## src/rtl/clk_gen_multi_if.sv

```systemverilog
`default_nettype none
// ============================================================================
// Module      : clk_gen_multi_if
// Description : Control and status bundle for the multi-channel clock/tick
//               generator.
//               master : writes divisors, drives enables and sync clear, and
//                        observes the outputs.
//               slave  : the generator itself.
//   wr_en    : divisor write strobe
//   wr_ch    : target channel of a divisor write
//   wr_div   : new half-period divisor
//   ch_en    : per-channel enable (level)
//   sync_clr : restart all channels in phase
//   clk_out  : per-channel square outputs
//   tick     : per-channel 1-cycle pulse on each clk_out rising edge
//   pend     : per-channel "written divisor not yet applied"
// Revision    : 1.0 - initial release
// ============================================================================
interface clk_gen_multi_if #(
  parameter int N_CH  = 4,
  parameter int CH_W  = 2,
  parameter int CNT_W = 28
);
  logic             wr_en;
  logic [CH_W-1:0]  wr_ch;
  logic [CNT_W-1:0] wr_div;
  logic [N_CH-1:0]  ch_en;
  logic             sync_clr;
  logic [N_CH-1:0]  clk_out;
  logic [N_CH-1:0]  tick;
  logic [N_CH-1:0]  pend;

  modport master (
    output wr_en, wr_ch, wr_div, ch_en, sync_clr,
    input  clk_out, tick, pend
  );

  modport slave (
    input  wr_en, wr_ch, wr_div, ch_en, sync_clr,
    output clk_out, tick, pend
  );
endinterface
`default_nettype wire

```

## src/rtl/clk_gen_multi.sv

```systemverilog
`default_nettype none
// ============================================================================
// Module      : clk_gen_multi
// Description : Multi-channel programmable clock/tick generator. Each channel
//               produces a 50%-duty square wave with frequency
//               f = f_clk / (2*(div+1)) and a 1-cycle tick at every rising
//               edge. Divisors are written at run time and take effect only
//               at a full-period boundary (high->low toggle), on disable, or
//               on sync clear, so the outputs never glitch.
//   clk_50M : system clock
//   rst_n   : asynchronous, active-low reset
//   bus     : clk_gen_multi_if slave (write port, enables, sync clear,
//             clk_out / tick / pend outputs; all outputs registered)
// Revision    : 1.0 - initial release
// ============================================================================
module clk_gen_multi #(
  parameter int          N_CH    = 4,
  parameter int          CH_W    = 2,
  parameter int          CNT_W   = 28,
  parameter int unsigned DEF_DIV = 24_999_999
) (
  input  logic           clk_50M,
  input  logic           rst_n,
  clk_gen_multi_if.slave bus
);

  localparam logic [CNT_W-1:0] C_DEF_DIV = CNT_W'(DEF_DIV);

  logic [N_CH-1:0] w_clk_out;
  logic [N_CH-1:0] w_tick;
  logic [N_CH-1:0] w_pend;

  for (genvar i = 0; i < N_CH; i++) begin : g_ch
    localparam logic [CH_W-1:0] C_CH_IDX = CH_W'(i);

    logic [CNT_W-1:0] cnt_q,      cnt_d;
    logic [CNT_W-1:0] div_act_q,  div_act_d;
    logic [CNT_W-1:0] div_pend_q, div_pend_d;
    logic             clk_q,      clk_d;
    logic             tick_q,     tick_d;
    logic             pend_q,     pend_d;
    logic             w_wrap;
    logic             w_wr_hit;
    logic             w_apply;

    // Counter terminal value: cnt stops at div_act and wraps to 0, so even
    // the all-ones divisor never overflows the counter.
    assign w_wrap   = (cnt_q == div_act_q);
    // Channel indices beyond N_CH-1 match no channel, so such writes vanish.
    assign w_wr_hit = bus.wr_en && (bus.wr_ch == C_CH_IDX);

    always_comb begin
      cnt_d   = cnt_q;
      clk_d   = clk_q;
      tick_d  = 1'b0;
      w_apply = 1'b0;
      if (bus.sync_clr || !bus.ch_en[i]) begin
        // Stopped or restarted: phase is reset, so a pending divisor can be
        // applied right away without shortening any visible period.
        cnt_d   = '0;
        clk_d   = 1'b0;
        w_apply = pend_q;
      end else if (w_wrap) begin
        cnt_d   = '0;
        clk_d   = ~clk_q;
        tick_d  = ~clk_q;
        // Only the high->low toggle closes a full period.
        w_apply = pend_q && clk_q;
      end else begin
        cnt_d   = cnt_q + CNT_W'(1);
      end

      // A write coinciding with an apply: the active divisor takes the old
      // pending value and the new write stays pending.
      div_act_d  = w_apply  ? div_pend_q : div_act_q;
      div_pend_d = w_wr_hit ? bus.wr_div : div_pend_q;
      pend_d     = w_wr_hit | (pend_q & ~w_apply);
    end

    always_ff @(posedge clk_50M or negedge rst_n) begin
      if (!rst_n) begin
        cnt_q      <= '0;
        div_act_q  <= C_DEF_DIV;
        div_pend_q <= C_DEF_DIV;
        clk_q      <= 1'b0;
        tick_q     <= 1'b0;
        pend_q     <= 1'b0;
      end else begin
        cnt_q      <= cnt_d;
        div_act_q  <= div_act_d;
        div_pend_q <= div_pend_d;
        clk_q      <= clk_d;
        tick_q     <= tick_d;
        pend_q     <= pend_d;
      end
    end

    assign w_clk_out[i] = clk_q;
    assign w_tick[i]    = tick_q;
    assign w_pend[i]    = pend_q;
  end

  assign bus.clk_out = w_clk_out;
  assign bus.tick    = w_tick;
  assign bus.pend    = w_pend;

endmodule
`default_nettype wire
```

## src/flat_wrapper.sv

```systemverilog
// flat-port wrapper written by rule: the top's interface ports become plain ports
module clk_gen_multi_flat 
#(
  parameter int          N_CH    = 4,
  parameter int          CH_W    = 2,
  parameter int          CNT_W   = 28,
  parameter int unsigned DEF_DIV = 24_999_999
)
  (clk_50M, rst_n, bus_wr_en, bus_wr_ch, bus_wr_div, bus_ch_en, bus_sync_clr, bus_clk_out, bus_tick, bus_pend);
  clk_gen_multi_if #(.N_CH(N_CH), .CH_W(CH_W), .CNT_W(CNT_W)) bus_i ();
  input  logic clk_50M;
  input  logic rst_n;
  input wire logic [$bits(bus_i.wr_en)-1:0] bus_wr_en;
  input wire logic [$bits(bus_i.wr_ch)-1:0] bus_wr_ch;
  input wire logic [$bits(bus_i.wr_div)-1:0] bus_wr_div;
  input wire logic [$bits(bus_i.ch_en)-1:0] bus_ch_en;
  input wire logic [$bits(bus_i.sync_clr)-1:0] bus_sync_clr;
  output wire logic [$bits(bus_i.clk_out)-1:0] bus_clk_out;
  output wire logic [$bits(bus_i.tick)-1:0] bus_tick;
  output wire logic [$bits(bus_i.pend)-1:0] bus_pend;
  assign bus_i.wr_en = bus_wr_en;
  assign bus_i.wr_ch = bus_wr_ch;
  assign bus_i.wr_div = bus_wr_div;
  assign bus_i.ch_en = bus_ch_en;
  assign bus_i.sync_clr = bus_sync_clr;
  assign bus_clk_out = bus_i.clk_out;
  assign bus_tick = bus_i.tick;
  assign bus_pend = bus_i.pend;
  clk_gen_multi #(.N_CH(N_CH), .CH_W(CH_W), .CNT_W(CNT_W), .DEF_DIV(DEF_DIV)) u_core (.clk_50M(clk_50M), .rst_n(rst_n), .bus(bus_i));
endmodule
```

## config.mk

```make
export PLATFORM = ihp-sg13g2
export DESIGN_NAME = clk_gen_multi_flat
export DESIGN_NICKNAME = d
export VERILOG_FILES = /design/src/rtl/clk_gen_multi_if.sv /design/src/rtl/clk_gen_multi.sv /design/src/flat_wrapper.sv
export SDC_FILE = /design/constraint.sdc
export NUM_CORES = 1
export LEC_CHECK = 0
export CAP_MARGIN = 15
export CORE_MARGIN = 24
export CORE_UTILIZATION = 56
export CTS_CLUSTER_SIZE = 5
export DETAILED_ROUTE_END_ITERATION = 6
export DONT_BUFFER_PORTS = 1
export GPL_ROUTABILITY_DRIVEN = 0
export PLACE_DENSITY = 0.78
export SKIP_LAST_GASP = 1
export SYNTH_ARGS = -nofsm -noshare
export SYNTH_HDL_FRONTEND = slang
export SYNTH_SLANG_ARGS = --single-unit
```

## constraint.sdc

```tcl
create_clock -name clk_50M -period 1.34 [get_ports clk_50M]
set_input_delay 0.402 -clock clk_50M [delete_from_list [all_inputs] [get_ports clk_50M]]
set_output_delay 0.402 -clock clk_50M [all_outputs]
set_load 0.01 [all_outputs]
```

Word level (Yosys, flattened, before mapping)
Cells that the tools add are included.
{"block": "totals", "ff_bits": 348, "inputBits": 38, "out_inout_bits": 12, "wordCells": 104}
{"block": "op_classes", "n_addsub": 4, "eq_ne": 7, "mux": 32, "bitwise": 16, "reduce_logical": 21}
{"operator": "28-bit two-way mux", "n": 8}
{"operator": "28-bit by 1-bit adder with 28-bit output (second input constant)", "n": 4}
{"operator": "28-bit equality test", "n": 4}
{"operator": "1-bit two-way mux", "n": 24}
{"operator": "1-bit logical AND", "n": 8}
{"operator": "1-bit NOT", "n": 8}
{"operator": "2-bit nonzero test", "n": 4}
{"operator": "1-bit AND", "n": 4}
{"operator": "2-bit equality test (second input constant)", "n": 2}
{"operator": "1-bit logical NOT", "n": 4}
{"operator": "1-bit logical OR", "n": 4}
{"operator": "1-bit bitwise OR", "n": 4}
{"operator": "2-bit by 1-bit equality test with 1-bit output (second input constant)", "n": 1}
{"operator": "2-bit logical NOT", "n": 1}

Longest topological paths before layout
Gate-level depths: netlist of the first run.
{"block": "depth", "ltp_word": 6, "depth_mapped": 9, "mapped_depth_nobuf": 5}

Worst setup path before layout of the first run
No wires, ideal clock.
{"block": "synth_timing", "path_type": "register -> register", "start": "register u_core.g_ch[1].cnt_q[10]", "end": "register u_core.g_ch[1].div_act_q[11]", "setup_time_ns": 0.122, "t_arrival_ns": 1.200, "t_required_ns": 1.218, "setup_slack_ns": 0.019, "stages_incl_launch_ff": 10, "path_buffers": 4, "synth_period_minus_slack_ns": 1.321, "cell_sequence": "dfrbpq_1 -> buf_2 -> xor2_1 -> nor4_1 -> nand4_1 -> buf_2 -> o21ai_1 -> buf_4 -> buf_8 -> mux2_1"}
{"block": "synth_between", "elab_chain_len": 3}
{"item": "from (decl)", "line": "clk_gen_multi.sv:36", "rtl": "logic [CNT_W-1:0] cnt_q, cnt_d;"}
{"item": "from (signal assigned)", "line": "clk_gen_multi.sv:89", "rtl": "cnt_q <= cnt_d;"}
{"item": "28-bit equality test", "line": "clk_gen_multi.sv:48", "rtl": "assign w_wrap = (cnt_q == div_act_q);"}
{"item": "1-bit two-way mux", "line": "clk_gen_multi.sv:63", "rtl": "end else if (w_wrap) begin"}
{"item": "1-bit two-way mux", "line": "clk_gen_multi.sv:57", "rtl": "if (bus.sync_clr || !bus.ch_en[i]) begin"}
{"item": "to (signal assigned)", "line": "clk_gen_multi.sv:90", "rtl": "div_act_q <= div_act_d;"}
{"item": "to (decl)", "line": "clk_gen_multi.sv:37", "rtl": "logic [CNT_W-1:0] div_act_q, div_act_d;"}
Every way passes these cells.
A chain may end at the register's enable or synchronous reset.

Worst setup path after layout of the first run
{"block": "layout_timing", "start": "register u_core.g_ch[1].cnt_q[14]", "end": "register u_core.g_ch[1].cnt_q[2]"}
{"block": "layout_between", "elab_chain_len": 3}
{"item": "28-bit equality test", "line": "clk_gen_multi.sv:48"}
{"item": "28-bit two-way mux", "line": "clk_gen_multi.sv:63"}
{"item": "28-bit two-way mux", "line": "clk_gen_multi.sv:57"}
{"item": "net u_core.g_ch[1].cnt_d[2]", "line": "clk_gen_multi.sv:36"}
The timed path passes the listed nets, and every way through them passes these cells.

==> metrics.csv, run 1 <==
metric,value,unit
arrival,1.89,ns
clock_path_buffers,3,
critPathKind,flip-flop to flip-flop,
violations,"fanout limit, setup timing",
dieArea,76220,um^2
dp_hpwl,35220,um
die_w,276.1,um
grt_overflow_total,0,
syn_area,29130,um^2
rrSetupSlack,-0.26,ns
slew_violations,0,
rows,59,
slew_headroom,0.7141,
area_delta_synth_final,26.75,%
final.min_clock_period,1.605,ns
r2r_cells,10,
ys_ff_latch,348,
peakVddDrop,12190,uV
min_period_over_period,1.198,
metal4_length,5603,um
numCtsBuffers,87,
die_h,276.1,um
rsz0062_at_grt,true,
root_buffer,buf_8,
io_buffer_count,0,
maxCapViolCount,0,
required,1.62,ns
start_kind,flip-flop,
synth_area_per_cell,21.02,um^2
nFillCells,1773,
wl_per_cell,38.37,um
whs_endpoint,u_core.g_ch[3].div_pend_q[4]$_DFFE_PN1P_,
cts.sinks,348,
drive_gt1_frac,0.2162,
worst_setup_path_end_kind,flip-flop,
antenna_found_initial,0,
ant_nets,0,
synth-seq-area-share,0.5852,
diodes,0,
worst_pin_slew,0.7170,ns
layout_setup_ws,-0.2649,ns
routed_wirelength,65660,um
dr.max_layer_used,Metal5,
clkTransAtPathRegs,0.02,ns
drc_errors,0,
multi_input_area,11490,um^2
grt_pass1_vias,11850,
vias_per_cell,7.228,
p_leak,1262,nW
core_area,50850,um^2
drv_fanout,1,
cp_max_fo,8,
grt_max_degree,349,
outcome,finished with violations,
drtIter0Drc,1226,
hold-path-cell-count,1,
wl_metal2,35090,um
fin_hold_ws,0.07424,ns
fmax,623.1,MHz
cts_tree,built,
register_area,17120,um^2
nets,1740,
p_per_area,934.5,nW/um^2
utilization,0.7261,
fin_skew,0.02431,ns
hold_start,bus_wr_div[4],
setup_viol,229,
clk_latency,0.41,ns
synth_cells,1386,
hold_viol,0,
timing.rr.start,u_core.g_ch[1].cnt_q[14]$_DFF_PN0_,
yosys_warnings,1,
start_util,0.5729,
worst_r2r_endpoint,u_core.g_ch[1].cnt_q[2]$_DFF_PN0_,
synth_nets,1424,
wl_metal3,24930,um
htreeDepth,4,
io_pins,50,
synth_cell_types,29,
vias,12370,
drt_first_pass_iters,5,
grt_use_total,0.1041,
synth_flop_cell,dfrbpq_1,
taps,0,
postCtsHoldBufs,0,
hold_class,input port to flip-flop,
grt_first_pass_wirelength,92000,um
## final cells by class
class,instances,share of cell area
Inverter,18,0.002654
Clock buffer,97,0.1186
Timing Repair Buffer,338,0.1037
Clock inverter,1,0.0001966
Multi-Input combinational cell,909,0.3113
Sequential cell,348,0.4635
## critical path, cell delays in order (launching register included)
cell and delay [ns]:
dfrbpq_1 0.21, xnor2_1 0.15, nor4_2 0.20, nand4_1 0.19, buf_2 0.14, buf_8 0.08
buf_16 0.07, o21ai_1 0.13, buf_2 0.14, buf_8 0.10, nor2_1 0.06
## registers in the layout (all words and copies together) (netlist names)
| signal | flops |
|---|---|
| u_core.g_ch.tick_q | 4 |
| u_core.g_ch.div_pend_q | 112 |
| u_core.g_ch.div_act_q | 112 |
| u_core.g_ch.pend_q | 4 |
| u_core.g_ch.cnt_q | 112 |
| u_core.g_ch.clk_q | 4 |
## power breakdown
group	internal (mW)	switching, mW
registers	16.3	0.858
clock network	10.4	4.12
logic	1.53	1.26
## synthesized netlist by cell type (all sizes together) (2+ instances only)
library cell	instances	area (um^2)
or2	2	18.14
xnor2	106	1539
nor2	115	834.6
buf	111	1214
o21ai	90	816.5
nand3	38	344.7
dfrbpq	348	17050
nor2b	7	63.50
and3	9	114.3
nand2	113	820.1
nor4	54	620.5
and2	13	117.9
and4	10	145.2
nor3	19	179.6
or3	9	114.3
inv	18	97.98
nand2b	5	45.36
mux2	156	2830
nand4	43	468.1
a21oi	11	116.1
xor2	107	1553
## placed cells by master (no fill, tap or decap), types with 2 or more instances in the layout
cell type / instances
nor2b_2: 2
buf_2: 38
xnor2_1: 106
nor2_1: 41
nor2b_1: 5
nor3_1: 13
nand2_2: 3
nand3_1: 38
buf_16: 114
inv_1: 18
a21oi_2: 6
xor2_1: 107
or3_1: 9
buf_8: 32
and4_2: 2
nand2b_1: 5
buf_1: 235
buf_4: 16
nand2_1: 110
dfrbpq_1: 311
and4_1: 8
nor4_2: 38
nor3_2: 6
a21oi_1: 5
nor4_1: 16
nor2_2: 74
nand4_1: 43
and3_1: 9
and2_1: 13
mux2_1: 156
dfrbpq_2: 37
o21ai_1: 90
or2_1: 2
## metrics by stage
| step | setup slack [ns] | cells | instance area [um^2] | power, mW | setup TNS, ns |
|---|---|---|---|---|---|
| after global routing | -0.3426 | 1711 | 36920 | 35.24 | -50.27 |
| final | -0.2649 | 1711 | 36920 | 34.51 | -31.84 |
| after detailed placement | -0.1609 | 1548 | 30440 | 19.32 | -12.10 |
| after floorplan | 0.01855 | 1386 | 29130 | 18.44 | 0 |
| after CTS | -0.08288 | 1686 | 35920 | 34.00 | -4.929 |
| after global placement | -0.1369 | 1548 | 30440 | 19.20 | -10.07 |
## worst max path at each step
stage / cells after the start / slack [ns] / to / from
floorplan: 9 / 0.02 / u_core.g_ch[1].div_act_q[11]$_DFFE_PN1P_ / u_core.g_ch[1].cnt_q[10]$_DFF_PN0_
global placement: 8 / -0.14 / u_core.g_ch[1].cnt_q[18]$_DFF_PN0_ / u_core.g_ch[1].div_act_q[12]$_DFFE_PN1P_
detailed placement: 8 / -0.16 / u_core.g_ch[1].cnt_q[19]$_DFF_PN0_ / u_core.g_ch[1].cnt_q[3]$_DFF_PN0_
CTS: 7 / -0.08 / u_core.g_ch[3].div_act_q[1]$_DFFE_PN1P_ / u_core.g_ch[3].cnt_q[27]$_DFF_PN0_
global route: 10 / -0.34 / u_core.g_ch[1].cnt_q[2]$_DFF_PN0_ / u_core.g_ch[1].cnt_q[14]$_DFF_PN0_
finish: 10 / -0.26 / u_core.g_ch[1].cnt_q[2]$_DFF_PN0_ / u_core.g_ch[1].cnt_q[14]$_DFF_PN0_
## kinds of logic (layout without fill, tap and decap cells)
kind of cell           count (synthesis)  after routing  synth area share
AND/OR/NAND/NOR                      439            439            0.1344
flip-flops                           348            348            0.5852
XOR/XNOR                             213            213            0.1061
multiplexers                         156            156           0.09717
buffers and inverters                129            454           0.04503
AO/OA/AOI/OAI                        101            101           0.03201
## layer usage
| metal | global-route usage | vias to the layer above |
|---|---|---|
| Metal4 | 0.009090 | 6 |
| Metal3 | 0.1435 | 699 |
| Metal1 | - | 5657 |
| Metal5 | 0 | - |
| Metal2 | 0.2793 | 6005 |
## what timing repair did
item | 4_1_cts | 5_1_grt
gates resized for setup | 104 | 145
setup endpoints to repair | 213 | 235
pin swaps | 73 | 117
setup buffers | 41 | 38
Power figures use the tool's default switching activity.
==> run 2, diff against run 1 <==
--- a/config.mk
+++ b/config.mk
@@ -7,13 +7,15 @@
 export LEC_CHECK = 0
 export CAP_MARGIN = 15
 export CORE_MARGIN = 24
-export CORE_UTILIZATION = 56
+export CORE_UTILIZATION = 62
 export CTS_CLUSTER_SIZE = 5
 export DETAILED_ROUTE_END_ITERATION = 6
 export DONT_BUFFER_PORTS = 1
 export GPL_ROUTABILITY_DRIVEN = 0
-export PLACE_DENSITY = 0.78
+export PLACE_DENSITY = 0.82
+export RECOVER_POWER = 100
 export SKIP_LAST_GASP = 1
 export SYNTH_ARGS = -nofsm -noshare
 export SYNTH_HDL_FRONTEND = slang
 export SYNTH_SLANG_ARGS = --single-unit
+export TNS_END_PERCENT = 10
==> constraint.sdc (replaced) <==
create_clock -name clk_50M -period 1.6 [get_ports clk_50M]
set_input_delay 0.48 -clock clk_50M [delete_from_list [all_inputs] [get_ports clk_50M]]
set_output_delay 0.48 -clock clk_50M [all_outputs]
set_load 0.01 [all_outputs]
==> metrics.csv, run 2 (same netlist as run 1, synthesis figures left out) <==
metric,value,unit
outcome,finished with violations,
required,1.88,ns
grt_max_degree,349,
slew_headroom,0.7434,
layout_setup_ws,-0.01246,ns
p_leak,1091,nW
cts.sinks,348,
p_comb_frac,0.062,
area_delta_synth_final,14.95,%
rows,56,
final_common_cell,dfrbpq_1,
grt_overflow_total,0,
drc_errors,0,
arrival,1.89,ns
drv_fanout,1,
clk_latency,0.40,ns
postLayoutCellArea,33490,um^2
dieArea,70100,um^2
vias,10730,
vias_per_cell,7.184,
taps,0,
swShare,0.1685,
cp_max_fo,7,
root_buffer,buf_8,
numCtsBuffers,87,
final_cells,1494,
postCtsHoldBufs,0,
final.min_clock_period,1.612,ns
nets,1523,
utilization,0.7308,
rsz0062_at_grt,true,
reg.largest.list,"u_core.g_ch.cnt_q x112, u_core.g_ch.div_act_q x112, u_core.g_ch.div_pend_q x112",
grt_first_pass_wirelength,80510,um
fin_hold_ws,0.1613,ns
setup_viol,13,
register_area,17050,um^2
p_int,23.37,mW
place_area,28970,um^2
core_area,45820,um^2
start_kind,flip-flop,
power,28.10,mW
dp_slack,0.04356,ns
layout_common_cells,"348 x dfrbpq_1, 156 x mux2_1, 115 x nor2_1",
clockPowerShare,0.428,
fmax,620.2,MHz
drive_gt1_frac,0.09772,
drt_first_pass_iters,5,
finalSetupTns,-0.05862,ns
die_w,264.8,um
grt_pass1_vias,10700,
routed_wirelength,52910,um
clkTransAtPathRegs,0.02,ns
slew_violations,0,
maxCapViolCount,0,
p_seq_frac,0.510,
dp_hpwl,32220,um
worst_setup_path_end_kind,flip-flop,
p_per_area,839.2,nW/um^2
rrSetupSlack,-0.01,ns
die_h,264.8,um
hold_class,input port to flip-flop,
hold_viol,0,
grt_use_total,0.09935,
io_buffer_count,0,
fin_skew,0.01190,ns
ant_nets,0,
diodes,0,
violations,"fanout limit, setup timing",
cts_tree,built,
min_period_over_period,1.008,
nFillCells,1619,
htreeDepth,4,
start_util,0.6357,
power_switching,4.735,mW
antenna_found_initial,0,
peakVddDrop,27800,uV
worst_pin_slew,0.6435,ns
multi_input_area,10870,um^2
io_pins,50,
critPathKind,flip-flop to flip-flop,
drtIter0Drc,967,
dp.cells,1387,
clock_path_buffers,3,
wl_per_cell,35.41,um
==> run 2: worst max-delay path, stage by stage (launching register included) <==
cell	delay (ns)
dfrbpq_1	0.25
xnor2_1	0.18
nor4_2	0.15
nand4_1	0.19
buf_1	0.12
buf_1	0.11
o21ai_1	0.23
buf_2	0.20
nor2_1	0.06
==> run 2: worst paths after layout <==
path	startpoint	end	depth (start not counted)
worst min register to register	u_core.g_ch[2].div_pend_q[14]$_DFFE_PN1P_	u_core.g_ch[2].div_pend_q[14]$_DFFE_PN1P_	2
max in group asynchronous	rst_n	u_core.g_ch[0].div_act_q[17]$_DFFE_PN0P_	0
worst min-delay path	bus_wr_div[18]	u_core.g_ch[3].div_pend_q[18]$_DFFE_PN1P_	1
worst max register to register	u_core.g_ch[1].cnt_q[2]$_DFF_PN0_	u_core.g_ch[1].cnt_q[16]$_DFF_PN0_	8
worst max-delay path	u_core.g_ch[1].cnt_q[2]$_DFF_PN0_	u_core.g_ch[1].cnt_q[16]$_DFF_PN0_	8
min in group asynchronous	rst_n	u_core.g_ch[0].div_pend_q[21]$_DFFE_PN1P_	0
==> run 2: final cells by class <==
class / count / area share
Sequential cell: 348 / 0.5091
Multi-Input combinational cell: 909 / 0.3246
Clock buffer: 97 / 0.1307
Timing Repair Buffer: 121 / 0.03246
Inverter: 18 / 0.002926
Clock inverter: 1 / 0.0002167
==> run 2: power by group through the flow <==
stage | Sequential, mW | Clock [mW] | Combinational [mW]
final | 14.3 | 12.0 | 1.75
after global routing | 14.5 | 12.4 | 1.88
after CTS | 14.3 | 12.0 | 1.68
after detailed placement | 14.4 | 0 | 1.58
after global placement | 14.3 | 0 | 1.52
after floorplan | 14.1 | 0 | 1.35
==> run 2: repair_timing <==
item / 4_1_cts / 5_1_grt
setup buffers: 1 / 8
gates resized for setup: 2 / 8
endpoints found under the setup margin: 22 / 139
pin swaps: 4 / 8
==> run 2: routing by layer <==
layer / GRT usage / vias up / wire length (um)
Metal3: 0.1429 / 386 / 21400
Metal5: 0 / - / 2
Metal4: 0.004516 / 2 / 2393
Metal2: 0.2633 / 5137 / 29110
Metal1: - / 5208 / -
==> run 3, diff against run 2 <==
--- a/config.mk
+++ b/config.mk
@@ -5,14 +5,15 @@
 export SDC_FILE = /design/constraint.sdc
 export NUM_CORES = 1
 export LEC_CHECK = 0
+export ABC_AREA = 1
 export CAP_MARGIN = 15
 export CORE_MARGIN = 24
-export CORE_UTILIZATION = 62
+export CORE_UTILIZATION = 61
 export CTS_CLUSTER_SIZE = 5
 export DETAILED_ROUTE_END_ITERATION = 6
 export DONT_BUFFER_PORTS = 1
 export GPL_ROUTABILITY_DRIVEN = 0
-export PLACE_DENSITY = 0.82
+export PLACE_DENSITY = 0.81
 export RECOVER_POWER = 100
 export SKIP_LAST_GASP = 1
 export SYNTH_ARGS = -nofsm -noshare
==> metrics.csv, run 3 <==
metric,value,unit
grt_first_pass_wirelength,87110,um
slew_headroom,0.7820,
ant_nets,0,
p_seq_frac,0.505,
fmax,500.4,MHz
nFillCells,1478,
cts_tree,built,
arrival,2.26,ns
root_buffer,buf_8,
yosysMostFrequentCell,dfrbpq_1,
wl_metal3,22870,um
syn_area,27450,um^2
setup_viol,177,
power_switching,5.580,mW
postLayoutCellArea,33900,um^2
wl_per_cell,32.84,um
vias,11870,
synth_area_per_cell,18.93,um^2
dp_hpwl,33520,um
dp.cells,1585,
utilization,0.7703,
drtIter0Drc,979,
synth_nets,1488,
min_period_over_period,1.249,
critPathKind,flip-flop to flip-flop,
die_h,260.1,um
rows,55,
final_cells,1742,
numCtsBuffers,87,
crit_path_start,u_core.g_ch[3].cnt_q[1]$_DFF_PN0_,
outcome,finished with violations,
ys_ff_latch,348,
slew_violations,0,
synth-seq-area-share,0.6211,
drc_errors,0,
antenna_found_initial,0,
worst_setup_path_end_kind,flip-flop,
p_per_area,892.0,nW/um^2
timing.rr.start,u_core.g_ch[3].cnt_q[1]$_DFF_PN0_,
metal4_length,4355,um
p_leak,964.7,nW
core_area,44010,um^2
maxCapViolCount,0,
layout_common_cells,"339 x dfrbpq_1, 216 x buf_1, 178 x nand2_1",
htreeDepth,4,
p_int,24.66,mW
start_kind,flip-flop,
layout_setup_ws,-0.3984,ns
drv_fanout,1,
grt_overflow_total,0,
synth_largest_area_cell,dfrbpq_1,
power,30.24,mW
r2r_cells,14,
grt_max_degree,349,
synthTopCellsByCount,"348 x dfrbpq_1, 182 x nand2_1, 163 x nor2_1",
vias_per_cell,6.814,
p_comb_frac,0.090,
grt_use_total,0.1093,
io_buffer_count,0,
io_pins,50,
ys_top_cells_by_area,"dfrbpq_1 62%, mux2_1 6.4%, nand2_1 4.8%",
place_area,28880,um^2
wl_metal2,29900,um
fin_skew,0.008364,ns
hold_start,bus_wr_div[12],
worst_pin_slew,0.5465,ns
reg.largest.list,"u_core.g_ch.cnt_q x112, u_core.g_ch.div_act_q x112, u_core.g_ch.div_pend_q x112",
violations,"fanout limit, setup timing",
cts.sinks,348,
multi_input_area,9337,um^2
taps,0,
hold_class,input port to flip-flop,
clk_latency,0.40,ns
final.min_clock_period,1.998,ns
nets,1758,
yosys.area.top_type_share,0.6211,
cp_max_fo,5,
routed_wirelength,57210,um
peakVddDrop,18040,uV
final_common_cell,dfrbpq_1,
synth_cell_types,29,
rsz0062_at_grt,true,
grt_pass1_vias,11730,
synth_cells,1450,
required,1.86,ns
dieArea,67670,um^2
clock_path_buffers,3,
hold_viol,0,
synth_flop_cell,dfrbpq_1,
die_w,260.1,um
diodes,0,
clockPowerShare,0.405,
finalSetupTns,-24.11,ns
hold-path-cell-count,1,
dr.max_layer_used,Metal5,
drive_gt1_frac,0.1206,
register_area,17060,um^2
area_delta_synth_final,23.51,%
yosys_warnings,1,
start_util,0.6237,
drt_first_pass_iters,5,
swShare,0.1845,
clkTransAtPathRegs,0.02,ns
[run 3: cell count changes after synthesis, sizes merged, moves of 51 or more]
cell and change:
inv +120, nor3 +94, nand2 +75, xor2 -68, xnor2 -66, mux2 -59
nor2 +52, buf -51
[run 3: final cells by class]
cell class                 instances  area share
multi-input combinational        904      0.2754
inverter                         138     0.02253
clock inverter                     1   0.0002141
clock buffer                     110      0.1319
sequential                       348      0.5034
timing repair buffer             241     0.06653
[run 3: worst paths after layout]
check | slack [ns] | to
max | -0.40 | u_core.g_ch[3].cnt_q[26]$_DFF_PN0_
min | 0.17 | u_core.g_ch[0].div_pend_q[12]$_DFFE_PN1P_
max reg2reg | -0.40 | u_core.g_ch[3].cnt_q[26]$_DFF_PN0_
min reg2reg | 0.29 | u_core.g_ch[0].div_pend_q[7]$_DFFE_PN0P_
max in group asynchronous | 0.96 | u_core.g_ch[0].cnt_q[4]$_DFF_PN0_
min in group asynchronous | 0.23 | u_core.g_ch[3].clk_q$_DFFE_PN0P_
[run 3: kinds of logic (layout without fill, tap and decap cells)]
family | count (synthesis) | after routing | share of synthesized area
muxes | 97 | 97 | 0.06412
xor gates and xnor gates | 79 | 79 | 0.04178
DFF | 348 | 348 | 0.6211
AOI/OAI and AO/OA | 176 | 176 | 0.05994
buffers and inverters | 198 | 490 | 0.04330
and+or+nand+nor | 552 | 552 | 0.1698
[run 3: timing repair]
| item | in CTS | in global routing |
|---|---|---|
| setup buffers | 57 | 19 |
| setup endpoints to repair | 175 | 226 |
| hold buffers | 0 | 0 |
| resized for setup | 13 | 47 |
| gates cloned | 0 | 0 |
| pin swaps | 9 | 18 |
[run 3: per-layer routing]
metal   vias to the layer above  track usage
Metal1                     5648            -
Metal2                     5655       0.2885
Metal3                      560       0.1546
Metal4                        7     0.009874
Metal5                        -            0
[run 3: through the flow]
stage          setup slack, ns  hold slack (ns)
2_1_floorplan          -0.3955           0.2594
3_3_place_gp           -0.1911           0.2765
5_1_grt                -0.5201           0.1319
6_report               -0.3984           0.1690
4_1_cts                -0.2967           0.1375
3_5_place_dp           -0.3020           0.2816
[run 3: worst max-delay path, stage by stage (launching register included)]
cell,delay (ns)
dfrbpq_1,0.18
nand2_2,0.07
nor3_2,0.09
nand4_1,0.10
buf_2,0.11
nor3_2,0.11
nand4_1,0.16
nor3_2,0.12
nand4_1,0.17
nor3_2,0.12
nand4_1,0.17
nor3_2,0.21
and2_1,0.15
nor2_1,0.04
nor2_1,0.07
[run 3: power by group through the flow]
stage | logic (mW) | clock network (mW) | registers [mW]
floorplan | 1.88 | 0 | 14.9
global route | 2.95 | 12.6 | 15.4
detailed placement | 2.50 | 0 | 15.2
global placement | 2.39 | 0 | 15.2
finish | 2.74 | 12.2 | 15.3
CTS | 2.63 | 12.2 | 15.3
